File: config.mk
export PLATFORM = asap7
export DESIGN_NAME = pin_pulse_gen
export DESIGN_NICKNAME = d
export VERILOG_FILES = /design/src/rtl/pin_pulse_pkg.sv /design/src/rtl/pulse_timer.sv /design/src/rtl/pin_pulse_gen.sv
export SDC_FILE = /design/constraint.sdc
export NUM_CORES = 1
export LEC_CHECK = 0
export BUFFER_PORTS_ARGS = -buffer_cell BUFx3_ASAP7_75t_R
export CAP_MARGIN = 10
export CORE_MARGIN = 1.5
export CORE_UTILIZATION = 50
export CORNER = TC
export CTS_CLUSTER_DIAMETER = 25
export CTS_CLUSTER_SIZE = 12
export DETAILED_ROUTE_END_ITERATION = 8
export PLACE_DENSITY = 0.71
export SLEW_MARGIN = 20
export SYNTH_ARGS = -nofsm -noshare
export SYNTH_HDL_FRONTEND = slang
export SYNTH_SLANG_ARGS = --single-unit
File: constraint.sdc
# times in ps, capacitances in fF
create_clock -name clk -period 660 [get_ports clk]
set_input_delay 99 -clock clk [delete_from_list [all_inputs] [get_ports clk]]
set_output_delay 99 -clock clk [all_outputs]
set_load 1 [all_outputs]
File: src/rtl/pin_pulse_pkg.sv
`default_nettype none
// ============================================================================
//  Module   : pin_pulse_pkg
//  Purpose  : Shared state encoding and default widths for the pin pulse
//             generator and its timer.
//  Revision : 1.0  initial release
// ============================================================================
package pin_pulse_pkg;

   // Default width of the half-period timer and of half_period
   localparam int CNT_W_DEF  = 32;
   // Default width of burst_len and pulse_cnt
   localparam int PCNT_W_DEF = 16;
   // Value the LED rotation register takes out of reset
   localparam logic [3:0] LED_RESET = 4'b0001;

   // Train sequencer states; pin_out is high only while in HIGH
   typedef enum logic [1:0] {
      IDLE = 2'd0,
      HIGH = 2'd1,
      LOW  = 2'd2,
      FIN  = 2'd3
   } state_t;

endpackage
`default_nettype wire

File: src/rtl/pulse_timer.sv
`default_nettype none
// ============================================================================
//  Module   : pulse_timer
//  Purpose  : Loadable down-counter timing one phase of the pulse train.
//             Loaded with H-1 on phase entry; expired flags the final cycle
//             of the phase (count == 0). Never wraps below zero.
//  Revision : 1.0  initial release
// ============================================================================
module pulse_timer #(
   parameter int W = 32
) (
   input  logic         clk,
   input  logic         nrst,
   input  logic         load,
   input  logic [W-1:0] load_val,
   input  logic         en,
   output logic         expired
);

   logic [W-1:0] cnt_q;
   logic [W-1:0] cnt_d;

   // Next count: load has priority, otherwise decrement while enabled and non-zero
   always_comb begin
      cnt_d = cnt_q;
      if (load) begin
         cnt_d = load_val;
      end else if (en && (cnt_q != '0)) begin
         cnt_d = cnt_q - W'(1);
      end
   end

   // Count register, cleared by reset
   always_ff @(posedge clk or negedge nrst) begin
      if (!nrst) begin
         cnt_q <= '0;
      end else begin
         cnt_q <= cnt_d;
      end
   end

   assign expired = (cnt_q == '0);

endmodule
`default_nettype wire

File: src/rtl/pin_pulse_gen.sv
`default_nettype none
// ============================================================================
//  Module   : pin_pulse_gen
//  Purpose  : Generates a 50% duty pulse train on pin_out with a programmable
//             half period H = max(half_period, 1) and burst length
//             (0 = continuous). Supports abort via stop and a done strobe.
//  Config   : PIN_PULSE_LED_EN - when defined, led is a one-hot pattern that
//             rotates on every completed pulse; otherwise led is tied to 0.
//  Revision : 1.0  initial release
// ============================================================================
module pin_pulse_gen
   import pin_pulse_pkg::*;
#(
   parameter int CNT_W  = CNT_W_DEF,
   parameter int PCNT_W = PCNT_W_DEF
) (
   input  logic              clk,
   input  logic              nrst,
   input  logic              start,
   input  logic              stop,
   input  logic [CNT_W-1:0]  half_period,
   input  logic [PCNT_W-1:0] burst_len,
   output logic              pin_out,
   output logic              busy,
   output logic              done,
   output logic [PCNT_W-1:0] pulse_cnt,
   output logic [3:0]        led
);

   state_t              state_q, state_d;
   logic [CNT_W-1:0]    h_q, h_d;
   logic [PCNT_W-1:0]   burst_q, burst_d;
   logic [PCNT_W-1:0]   pcnt_q, pcnt_d;
   logic [PCNT_W-1:0]   pcnt_inc;
   logic                pin_q, pin_d;

   logic                tmr_load;
   logic [CNT_W-1:0]    tmr_load_val;
   logic                tmr_en;
   logic                tmr_expired;

   pulse_timer #(
      .W (CNT_W)
   ) u_timer (
      .clk      (clk),
      .nrst     (nrst),
      .load     (tmr_load),
      .load_val (tmr_load_val),
      .en       (tmr_en),
      .expired  (tmr_expired)
   );

   assign pcnt_inc = pcnt_q + PCNT_W'(1);

   // Sequencer next-state, parameter latching, pulse counting and timer control
   always_comb begin
      state_d      = state_q;
      h_d          = h_q;
      burst_d      = burst_q;
      pcnt_d       = pcnt_q;
      tmr_load     = 1'b0;
      tmr_load_val = h_q - CNT_W'(1);
      tmr_en       = 1'b0;

      case (state_q)
         IDLE: begin
            // start together with stop is deliberately ignored
            if (start && !stop) begin
               state_d      = HIGH;
               h_d          = (half_period == '0) ? CNT_W'(1) : half_period;
               burst_d      = burst_len;
               pcnt_d       = '0;
               tmr_load     = 1'b1;
               tmr_load_val = h_d - CNT_W'(1);
            end
         end
         HIGH: begin
            if (stop) begin
               state_d = FIN;
            end else if (tmr_expired) begin
               state_d  = LOW;
               tmr_load = 1'b1;
            end else begin
               tmr_en = 1'b1;
            end
         end
         LOW: begin
            // stop wins over a coincident phase end: the partial pulse is not counted
            if (stop) begin
               state_d = FIN;
            end else if (tmr_expired) begin
               pcnt_d = pcnt_inc;
               if ((burst_q != '0) && (pcnt_inc == burst_q)) begin
                  state_d = FIN;
               end else begin
                  state_d  = HIGH;
                  tmr_load = 1'b1;
               end
            end else begin
               tmr_en = 1'b1;
            end
         end
         FIN: begin
            state_d = IDLE;
         end
         default: begin
            state_d = IDLE;
         end
      endcase

      pin_d = (state_d == HIGH);
   end

   // Sequencer and datapath registers
   always_ff @(posedge clk or negedge nrst) begin
      if (!nrst) begin
         state_q <= IDLE;
         h_q     <= '0;
         burst_q <= '0;
         pcnt_q  <= '0;
         pin_q   <= 1'b0;
      end else begin
         state_q <= state_d;
         h_q     <= h_d;
         burst_q <= burst_d;
         pcnt_q  <= pcnt_d;
         pin_q   <= pin_d;
      end
   end

   assign pin_out   = pin_q;
   assign busy      = (state_q == HIGH) || (state_q == LOW);
   assign done      = (state_q == FIN);
   assign pulse_cnt = pcnt_q;

`ifdef PIN_PULSE_LED_EN
   logic [3:0] led_q, led_d;
   logic       led_adv;

   // A pulse completes exactly when LOW ends on the timer without a stop
   assign led_adv = (state_q == LOW) && !stop && tmr_expired;

   // Rotate the one-hot pattern on every pulse count increment
   always_comb begin
      led_d = led_q;
      if (led_adv) begin
         led_d = {led_q[2:0], led_q[3]};
      end
   end

   // LED rotation register
   always_ff @(posedge clk or negedge nrst) begin
      if (!nrst) begin
         led_q <= LED_RESET;
      end else begin
         led_q <= led_d;
      end
   end

   assign led = led_q;
`else
   assign led = 4'b0000;
`endif

endmodule
`default_nettype wire

==> impl_metrics.toml, run 1 <==
[run_status]
status = "completed"

[min_path]
min-delay-path-class = "in -> reg"

[synthesis]
syn_area_um2 = 107
seq_area_frac_synth_pct = 35.2
yosys_most_used_dff = "DFFASRHQNx1"
synth_area_leaders = "DFFASRHQNx1 (35%), XNOR2x2 (9.5%), AO21x1 (8.0%)"
synth_cell_types = 35
ys_async_sr_fraction_pct = 100
postSynthAreaPerCell_um2 = 0.136
syn_inst = 785
synth_top_cell_by_area = "DFFASRHQNx1"
yosys_register_bits = 99
yosys_warnings = 1
yosys.area.top_type_share_pct = 35.2

[timing]
finalMaxSlewViolations = 0
final-setup-viol-count = 0
hold_ws_ps = 41.3
final_period_utilization_pct = 82.3
final.setup_skew_ps = 6.68
hold_viol = 0
worst_pin_slew_ps = 231
fmax_ghz = 1.84
finalCriticalPeriod_ps = 543
timing.slew.headroom_pct = 27.7
final.setup.tns_ps = 0
rsz0062_at_grt = "false"

[pwr]
power.leakage_nw = 83.9
power_density_relative_to_cell_area_nw_per_um2 = 7730
irDropWorstVdd_mv = 2.40

[final_layout]
layout-area-overhead-vs-synth_pct = 12.4
multi_input_comb_area_um2 = 63.9
layout.cells.most_common_list = "DFFASRHQNx1 (99), TIEHIx1 (99), AO21x1 (97)"
fillerInstances = 1180
post_route_cells_drive_above_1_share_pct = 30.0
sequential_cell_area_um2 = 37.5
utilization_pct = 57.4
antenna_cells_inserted = 0
final_nets = 985

[clock_tree]
ctsRootBufferMaster = "BUFx4"
ctsLongestPathBuffers = 2
cts-buffers-inserted = 9
cts_resized = 0
worst_skew_pair.late_latency_ps = 71
postCtsHoldBufs = 0
postCtsSetupBuffers = 0
clock_tree.htree_level_count = 3
clock-sinks = 99
tritoncts_clock_tree = "done"
cts.reportedPaths.clkPinSlew_ps = 35

[detailed_routing]
first_pass_iters = 3
avgViaCountPerCell = 7.67
m2_length_um = 968
wire_per_inst_um = 2.22
routed-wl-m3_um = 1040
drtIter0Drc = 223
routed-wl-m4_um = 254
totalWireLength_um = 2320
antenna_left = 0
route.detailed.drc = 0
routed-via-count = 8006

[setup_path]
crit_type = "reg -> reg"
setup.worst_path.end_class = "flip-flop"
worstPathArrival_ps = 596
path_max_fanout = 14
start_kind = "flip-flop"
critical_path_required_ps = 713

[global_routing]
grt_first_pass_wirelength_um = 3650
globalRoute.totalOverflow = 0
number_of_global_route_vias_before_repair = 7002
grt_start_max_net_pins = 119
groute.usage.overall_pct = 9.08

[die]
design.die.area_um2 = 310
pin_count = 75
die_width_um = 17.6
core_area_um2 = 209
floorplan.initialDensity_pct = 51.1
chip_height_um = 17.6
fp-row-count = 53

[place]
io_buffers = 70
detailedPlacementHpwl_um = 1710
gp_congestion = 0.579

[flow_run]
max_cap_viol_count = 0
## cells by family (layout without fill, tap and decap cells)
group                  count (synthesis)  in the layout  synth area share, %
AO/OA/AOI/OAI                        199            199                 19.8
AND/OR/NAND/NOR                      312            312                 27.6
buffers and inverters                 90            142                 4.83
XOR/XNOR                              83             83                 12.5
flip-flops                            99             99                 35.2
other                                  2            103               0.0820
## flip-flops by register name, summed over array words and instances (netlist names)
register and flops:
burst_q 16, h_q 32, state_q 2, pulse_cnt 16, u_timer.cnt_q 32, pin_out 1
## worst paths after layout
check                           slack, ps                 to     startpoint  cells after the start
worst min-delay path                   41        burst_q[10]  burst_len[10]                      2
max in group asynchronous             484  u_timer.cnt_q[17]           nrst                      2
min in group asynchronous              46            h_q[12]           nrst                      1
worst max register to register        117  u_timer.cnt_q[30]   pulse_cnt[0]                      9
worst max-delay path                  117  u_timer.cnt_q[30]   pulse_cnt[0]                      9
worst min register to register         73            h_q[27]        h_q[27]                      1
## through the flow
step                      cells  setup WS, ps  total power, mW  instance area (um2)
after global routing       1044           101            0.959                  120
final                      1044           117            0.926                  120
after floorplan             886           214            0.758                  111
after global placement     1028           131            0.820                  118
after detailed placement   1028           126            0.822                  118
after CTS                  1044           121            0.925                  120
## worst max-delay path, stage by stage, from the launching register on
cell and delay [ps]:
DFFASRHQNx1 81, OR5x1 87, OR5x1 70, OR2x2 36, XNOR2x1 22, OR5x1 57, OAI21x1 56, BUFx3 46
AND2x2 36, OA21x2 28
## cell usage after synthesis (all sizes together) (3+ instances only)
cell and number:
AOI211 5, NAND2 26, AND3 47, INV 50
OR2 13, XOR2 18, NOR2 56, NOR3 3
OR3 31, OR4 24, OA21 33, OA211 5
OR5 10, DFFASRHQN 99, AND5 10, OA22 3
AO32 12, NAND3 6, AOI21 13, AND4 37
AO221 10, AO21 97, OAI21 14, AND2 49
XNOR2 65, BUF 40
## per-layer routing
| layer | global-route usage, % | part of all wire [%] |
|---|---|---|
| M5 | 1.84 | 2.5 |
| M7 | 0 | 0 |
| M6 | 0 | 0 |
| M4 | 2.66 | 11 |
| M2 | 23.8 | 42 |
| M3 | 16.4 | 45 |
## where the power goes
part,internal (mW),total (mW),switching [mW]
combinational,0.264,0.447,0.183
clock,0.0329,0.106,0.0731
sequential,0.271,0.373,0.102
total,0.568,0.926,0.358
## area by class of cell
| cell class | instances | share of cell area, % |
|---|---|---|
| Multi-Input combinational cell | 594 | 53.3 |
| Sequential cell | 99 | 31.3 |
| Timing Repair Buffer | 76 | 5.60 |
| Tie cell | 103 | 3.76 |
| Tap cell | 106 | 2.58 |
| Inverter | 50 | 1.82 |
| Clock inverter | 7 | 0.864 |
| Clock buffer | 9 | 0.766 |
Power figures use the tool's default switching activity.
==> run 2: changes to the inputs <==
==> constraint.sdc (replaced) <==
# times in ps, capacitances in fF
create_clock -name clk -period 503 [get_ports clk]
set_input_delay 75.45 -clock clk [delete_from_list [all_inputs] [get_ports clk]]
set_output_delay 75.45 -clock clk [all_outputs]
set_load 1 [all_outputs]
==> run 2 against run 1 <==
Worst setup slack worse by 90 ps. Core utilization is 0.82 points higher. Clock power is 25% higher. Global-route usage is 0.059 points higher. Final cell count is 1.6% higher. Non-clock buffer count is 17 higher. Sequential power is 30% higher. Critical path depth stayed put. Flip-flop and latch count stayed put.
==> impl_metrics.toml, run 2 (synthesis results as in run 1) <==
[setup_path]
crit_type = "reg -> reg"
path_max_fanout = 12
critical_path_required_ps = 555
reg2reg_depth = 9
start_kind = "flip-flop"
worstPathArrival_ps = 529
setup.worst_path.end_class = "flip-flop"

[die]
die_width_um = 17.6
fp-row-count = 53
core_area_um2 = 209
pin_count = 75
design.die.area_um2 = 310
floorplan.initialDensity_pct = 51.1
chip_height_um = 17.6

[pwr]
power_density_relative_to_cell_area_nw_per_um2 = 10000
power.leakage_nw = 87.7
swShare_pct = 38.5
irDropWorstVdd_mv = 3.00
clockPowerShare_pct = 11.0
switching_power_mw = 0.469
seq_power_share_pct = 39.9
int_power_mw = 0.748
fin_total_pwr_mw = 1.22
combinationalPowerShare_pct = 49.2

[detailed_routing]
route.detailed.drc = 0
drtIter0Drc = 252
antenna_left = 0
routed-via-count = 8021
routed-wl-m3_um = 1070
routed-wl-m4_um = 269
first_pass_iters = 5
avgViaCountPerCell = 7.56
wire_per_inst_um = 2.20
top_layer_used = "M5"
totalWireLength_um = 2340
m2_length_um = 938

[global_routing]
number_of_global_route_vias_before_repair = 7100
globalRoute.totalOverflow = 0
groute.usage.overall_pct = 9.14
grt_start_max_net_pins = 72
grt_first_pass_wirelength_um = 3670

[clock_tree]
cts-buffers-inserted = 9
clock_tree.htree_level_count = 3
ctsLongestPathBuffers = 2
cts_resized = 0
worst_skew_pair.late_latency_ps = 69
tritoncts_clock_tree = "done"
ctsRootBufferMaster = "BUFx4"
clock-sinks = 99
cts.reportedPaths.clkPinSlew_ps = 34

[timing]
rsz0062_at_grt = "false"
final_period_utilization_pct = 94.8
worst_pin_slew_ps = 185
final-setup-viol-count = 0
final.setup_skew_ps = 5.93
fmax_ghz = 2.10
timing.slew.headroom_pct = 42.2
hold_viol = 0
final.setup.tns_ps = 0
finalCriticalPeriod_ps = 477
finalMaxSlewViolations = 0
final_critical_path_setup_slack_ps = 26.4

[place]
dpl_worst_slack_ps = 34.1
gp_congestion = 0.599
place.detailed.instances = 1042
detailedPlacementHpwl_um = 1780
io_buffers = 70
post_dp_cell_area_um2 = 119

[final_layout]
final_nets = 1002
layout.cells.most_common_list = "DFFASRHQNx1 (99), TIEHIx1 (99), AO21x1 (97)"
fillerInstances = 1120
antenna_cells_inserted = 0
post_route_cells_drive_above_1_share_pct = 31.2
layout-area-overhead-vs-synth_pct = 14.0
final_design_area_no_fill_um2 = 122
largest_registers = "h_q: 32 flops, u_timer.cnt_q: 32 flops"
finalNonFillerCells = 1061

[min_path]
min-delay-path-class = "in -> async"

[flow_run]
max_cap_viol_count = 0

[run_status]
status = "completed"
## run 2: cell types whose count changed in the layout (fill, tap and decap cells not counted)
cell / change
INVx3: +1
BUFx2: +1
INVx4: +1
INVx8: -1
BUFx3: +14
INVx5: -1
BUFx16f: +2
BUFx6f: -1
CKINVDCx5p33: -1
BUFx10: +1
INVx6: +1
## run 2: worst paths after layout
kind,from,end,slack [ps]
worst min-delay path,nrst,h_q[10],6
worst max-delay path,pulse_cnt[3],u_timer.cnt_q[29],26
worst min register to register,h_q[27],h_q[27],70
worst max register to register,pulse_cnt[3],u_timer.cnt_q[29],26
min in group clk,burst_len[15],burst_q[15],19
max in group asynchronous,nrst,pulse_cnt[11],398
## run 2: power groups by stage
stage               Sequential, mW  Combinational (mW)  Clock (mW)
finish                       0.485               0.598       0.133
floorplan                    0.467               0.528           0
detailed placement           0.492               0.593           0
global route                 0.494               0.625       0.142
CTS                          0.485               0.595       0.135
global placement             0.492               0.588           0
## run 2: layout make-up
class	count	area, um2	area share [%]
well taps	106	3.09	2.54
flip-flops and latches	99	37.5	30.9
clock inverters	7	0.744	0.612
tie cells	103	4.51	3.71
inverters	50	2.19	1.80
repair buffers	93	8.70	7.16
multi-input cells	594	63.9	52.5
clock buffers	9	0.919	0.756
## run 2: timing repair
item,4_1_cts,5_1_grt
endpoints found under the setup margin,0,0
setup buffers,0,0
hold endpoints to repair,0,3
hold buffers,0,1
## run 2: layer usage
layer	up-vias	track usage (%)
M1	3024	-
M2	4413	24.0
M3	530	16.6
M4	54	2.14
M5	0	2.21
M6	0	0
M7	-	0
## run 2: critical path: stages, from the launching register on
cell         delay (ps)
DFFASRHQNx1          74
OR5x1                69
OR5x1                66
OR2x2                36
XNOR2x1              22
OR5x1                56
OAI21x1              29
BUFx3                36
AND2x2               36
OA33x2               31
## run 2: per-stage QoR
stage                     util (%)  hold WS, ps
after detailed placement      57.1         71.5
after global placement        57.1         71.2
after CTS                     57.9         17.0
after floorplan                  -         54.3
after global routing          58.3        0.429
final                         58.3         5.86
==> run 3: changes to the inputs <==
--- a/config.mk
+++ b/config.mk
@@ -17,4 +17,6 @@
 export SLEW_MARGIN = 20
 export SYNTH_ARGS = -nofsm -noshare
 export SYNTH_HDL_FRONTEND = slang
+export SYNTH_HIERARCHICAL = 1
+export SYNTH_MINIMUM_KEEP_SIZE = 0
 export SYNTH_SLANG_ARGS = --single-unit
==> run 3 against run 2 <==
Via count is 6.2% higher. Final cell count is 6.0% higher. Flip-flop and latch count stayed put. First-iteration DRC count is 2.0% lower. Hold slack better by 13 ps. Maximum frequency is 3.3% lower. Final area is 5.5% higher. Sequential power is 2% higher. Worst setup slack worse by 16 ps. Clock skew is 0.57 ps higher. Critical path type unchanged.
==> impl_metrics.toml, run 3 <==
[setup_path]
crit_path_max_incr_delay_ps = 66
worstPathArrival_ps = 557
crit_buf_inv = 2
worstSetupPathDepth = 13
cp_top_delay_family = "simple AND/OR/NAND/NOR gates"
reg2reg_depth = 13
crit_top_cell = "OR4x1"
start_kind = "flip-flop"
slowest_stage = "DFFASRHQNx1"
cp_cell_sequence = "OR5x1 -> OR4x1 -> OR4x1 -> XNOR2x1 -> OR4x1 -> OA21x2 -> AO21x2 -> INVx2 -> NAND2x1 -> AO31x2 -> BUFx4f -> OR3x1 -> OA211x2"
setup.worst_path.end_class = "flip-flop"
crit_type = "reg -> reg"
critical_path_required_ps = 568
path_max_fanout = 9

[die]
design.die.area_um2 = 324
core_area_um2 = 222
pin_count = 75
floorplan.initialDensity_pct = 50.7
die_width_um = 18.0
fp-row-count = 55
chip_height_um = 18.0

[pwr]
irDropWorstVdd_mv = 3.12
power.leakage_nw = 92.6
seq_power_share_pct = 36.9
int_power_mw = 0.815
power_density_relative_to_cell_area_nw_per_um2 = 10400
swShare_pct = 38.9
combinationalPowerShare_pct = 52.4
clockPowerShare_pct = 10.7
switching_power_mw = 0.519

[final_layout]
mostFrequentLayoutCell = "BUFx3"
post_route_cells_drive_above_1_share_pct = 33.4
final_nets = 1062
layout.cells.most_common_list = "BUFx3 (107), DFFASRHQNx1 (99), TIEHIx1 (99)"
antenna_cells_inserted = 0
layout-area-overhead-vs-synth_pct = 13.7
finalNonFillerCells = 1125
utilization_pct = 57.7
largest_registers = "h_q: 32 flops, u_timer/cnt_q: 32 flops"
final_design_area_no_fill_um2 = 128

[global_routing]
globalRoute.totalOverflow = 0
number_of_global_route_vias_before_repair = 7358
groute.usage.overall_pct = 8.85
grt_start_max_net_pins = 116
grt_first_pass_wirelength_um = 3760

[min_path]
min-delay-path-class = "in -> reg"
hold_path_cell_cnt = 2

[clock_tree]
ctsRootBufferMaster = "BUFx4"
worst_skew_pair.late_latency_ps = 69
clock-sinks = 99
ctsLongestPathBuffers = 2
tritoncts_clock_tree = "done"
cts.reportedPaths.clkPinSlew_ps = 34
clock_tree.htree_level_count = 3
cts-buffers-inserted = 9

[synthesis]
yosys_register_bits = 99
synth_top_cells_by_count = "DFFASRHQNx1 (99), AO21x1 (97), INVx1 (58), NOR2x1 (58), XNOR2x2 (55)"
seq_area_frac_synth_pct = 33.3
synth_top_cell_by_area = "DFFASRHQNx1"
yosys_most_used_dff = "DFFASRHQNx1"
yosys.area.top_type_share_pct = 33.3
yosys_warnings = 33
syn_area_um2 = 113
ys_async_sr_fraction_pct = 100
synth_most_common_cell = "DFFASRHQNx1"
synth_area_leaders = "DFFASRHQNx1 (33%), XNOR2x2 (7.8%), AO21x1 (7.5%)"
synth_cell_types = 44
postSynthAreaPerCell_um2 = 0.134
syn_inst = 840

[detailed_routing]
antenna_left = 0
routed-via-count = 8520
routed-wl-m4_um = 250
avgViaCountPerCell = 7.57
first_pass_iters = 4
drtIter0Drc = 247
routed-wl-m3_um = 1080
totalWireLength_um = 2400
route.detailed.drc = 0
wire_per_inst_um = 2.14
m2_length_um = 1010

[timing]
hold_viol = 0
worst_pin_slew_ps = 270
fmax_ghz = 2.03
hold_ws_ps = 18.5
final.setup_skew_ps = 6.49
finalCriticalPeriod_ps = 493
final_period_utilization_pct = 98.0
timing.slew.headroom_pct = 15.7
rsz0062_at_grt = "false"
final-setup-viol-count = 0
final.setup.tns_ps = 0
finalMaxSlewViolations = 0

[flow_run]
max_cap_viol_count = 0

[place]
detailedPlacementHpwl_um = 1800
io_buffers = 70
gp_congestion = 0.572
post_dp_cell_area_um2 = 126
place.detailed.instances = 1107

[run_status]
status = "completed"
## run 3: power groups by stage
stage               logic, mW  registers [mW]  clock network (mW)
finish                  0.699           0.493               0.143
global route            0.730           0.503               0.153
global placement        0.687           0.500                   0
floorplan               0.597           0.480                   0
CTS                     0.694           0.493               0.145
detailed placement      0.693           0.499                   0
## run 3: stage by stage
step	worst slack [ps]	power, mW
2_1_floorplan	0.933	1.08
3_3_place_gp	11.0	1.19
3_5_place_dp	8.10	1.19
4_1_cts	1.37	1.33
5_1_grt	0.133	1.39
6_report	10.2	1.33
## run 3: metal layers
layer | up-vias | track usage, % | part of all wire [%]
M1 | 3207 | - | -
M2 | 4693 | 23.6 | 42
M3 | 557 | 15.9 | 45
M4 | 63 | 1.79 | 10
M5 | 0 | 2.12 | 2.5
M6 | 0 | 0 | 0
M7 | - | 0 | 0
## run 3: final timing paths
path	start	endpoint	slack, ps
worst max register to register	pulse_cnt[5]	u_timer/cnt_q[5]	10
worst min register to register	u_timer/cnt_q[4]	u_timer/cnt_q[4]	62
max in group asynchronous	nrst	h_q[15]	370
min in group asynchronous	nrst	burst_q[6]	19
worst max-delay path	pulse_cnt[5]	u_timer/cnt_q[5]	10
worst min-delay path	burst_len[7]	burst_q[7]	18
## run 3: worst reg2reg max path, delay by kind of cell (launching register included)
| family | cells | stage delay, ps |
|---|---|---|
| simple gates | 6 | 243 |
| compound gates | 4 | 119 |
| flops | 1 | 66 |
| xor+xnor | 1 | 24 |
| buf+inv | 2 | 38 |
## run 3: logic make-up (layout without fill, tap and decap cells)
| logic type | after synthesis | in the layout | synth area share (%) |
|---|---|---|---|
| and+or+nand+nor | 346 | 346 | 29.8 |
| xor gates and xnor gates | 73 | 73 | 10.4 |
| DFF | 99 | 99 | 33.3 |
| other | 3 | 103 | 0.116 |
| AOI/OAI and AO/OA | 208 | 208 | 20.4 |
| buffers and inverters | 111 | 186 | 6.04 |
## run 3: what timing repair did
item / in CTS / in global routing
gates resized for setup: 0 / 4
setup endpoints to repair: 0 / 8
setup buffers: 0 / 2
hold buffers: 0 / 0
## run 3: cell type report
cell class                 instances  area [um2]
tie                              103        4.51
fill                            1220        93.9
timing repair buffer             112        10.1
clock inverter                     5       0.714
inverter                          58        2.55
sequential                        99        37.5
multi-input combinational        627        68.2
clock buffer                      11        1.33
tap                              110        3.21
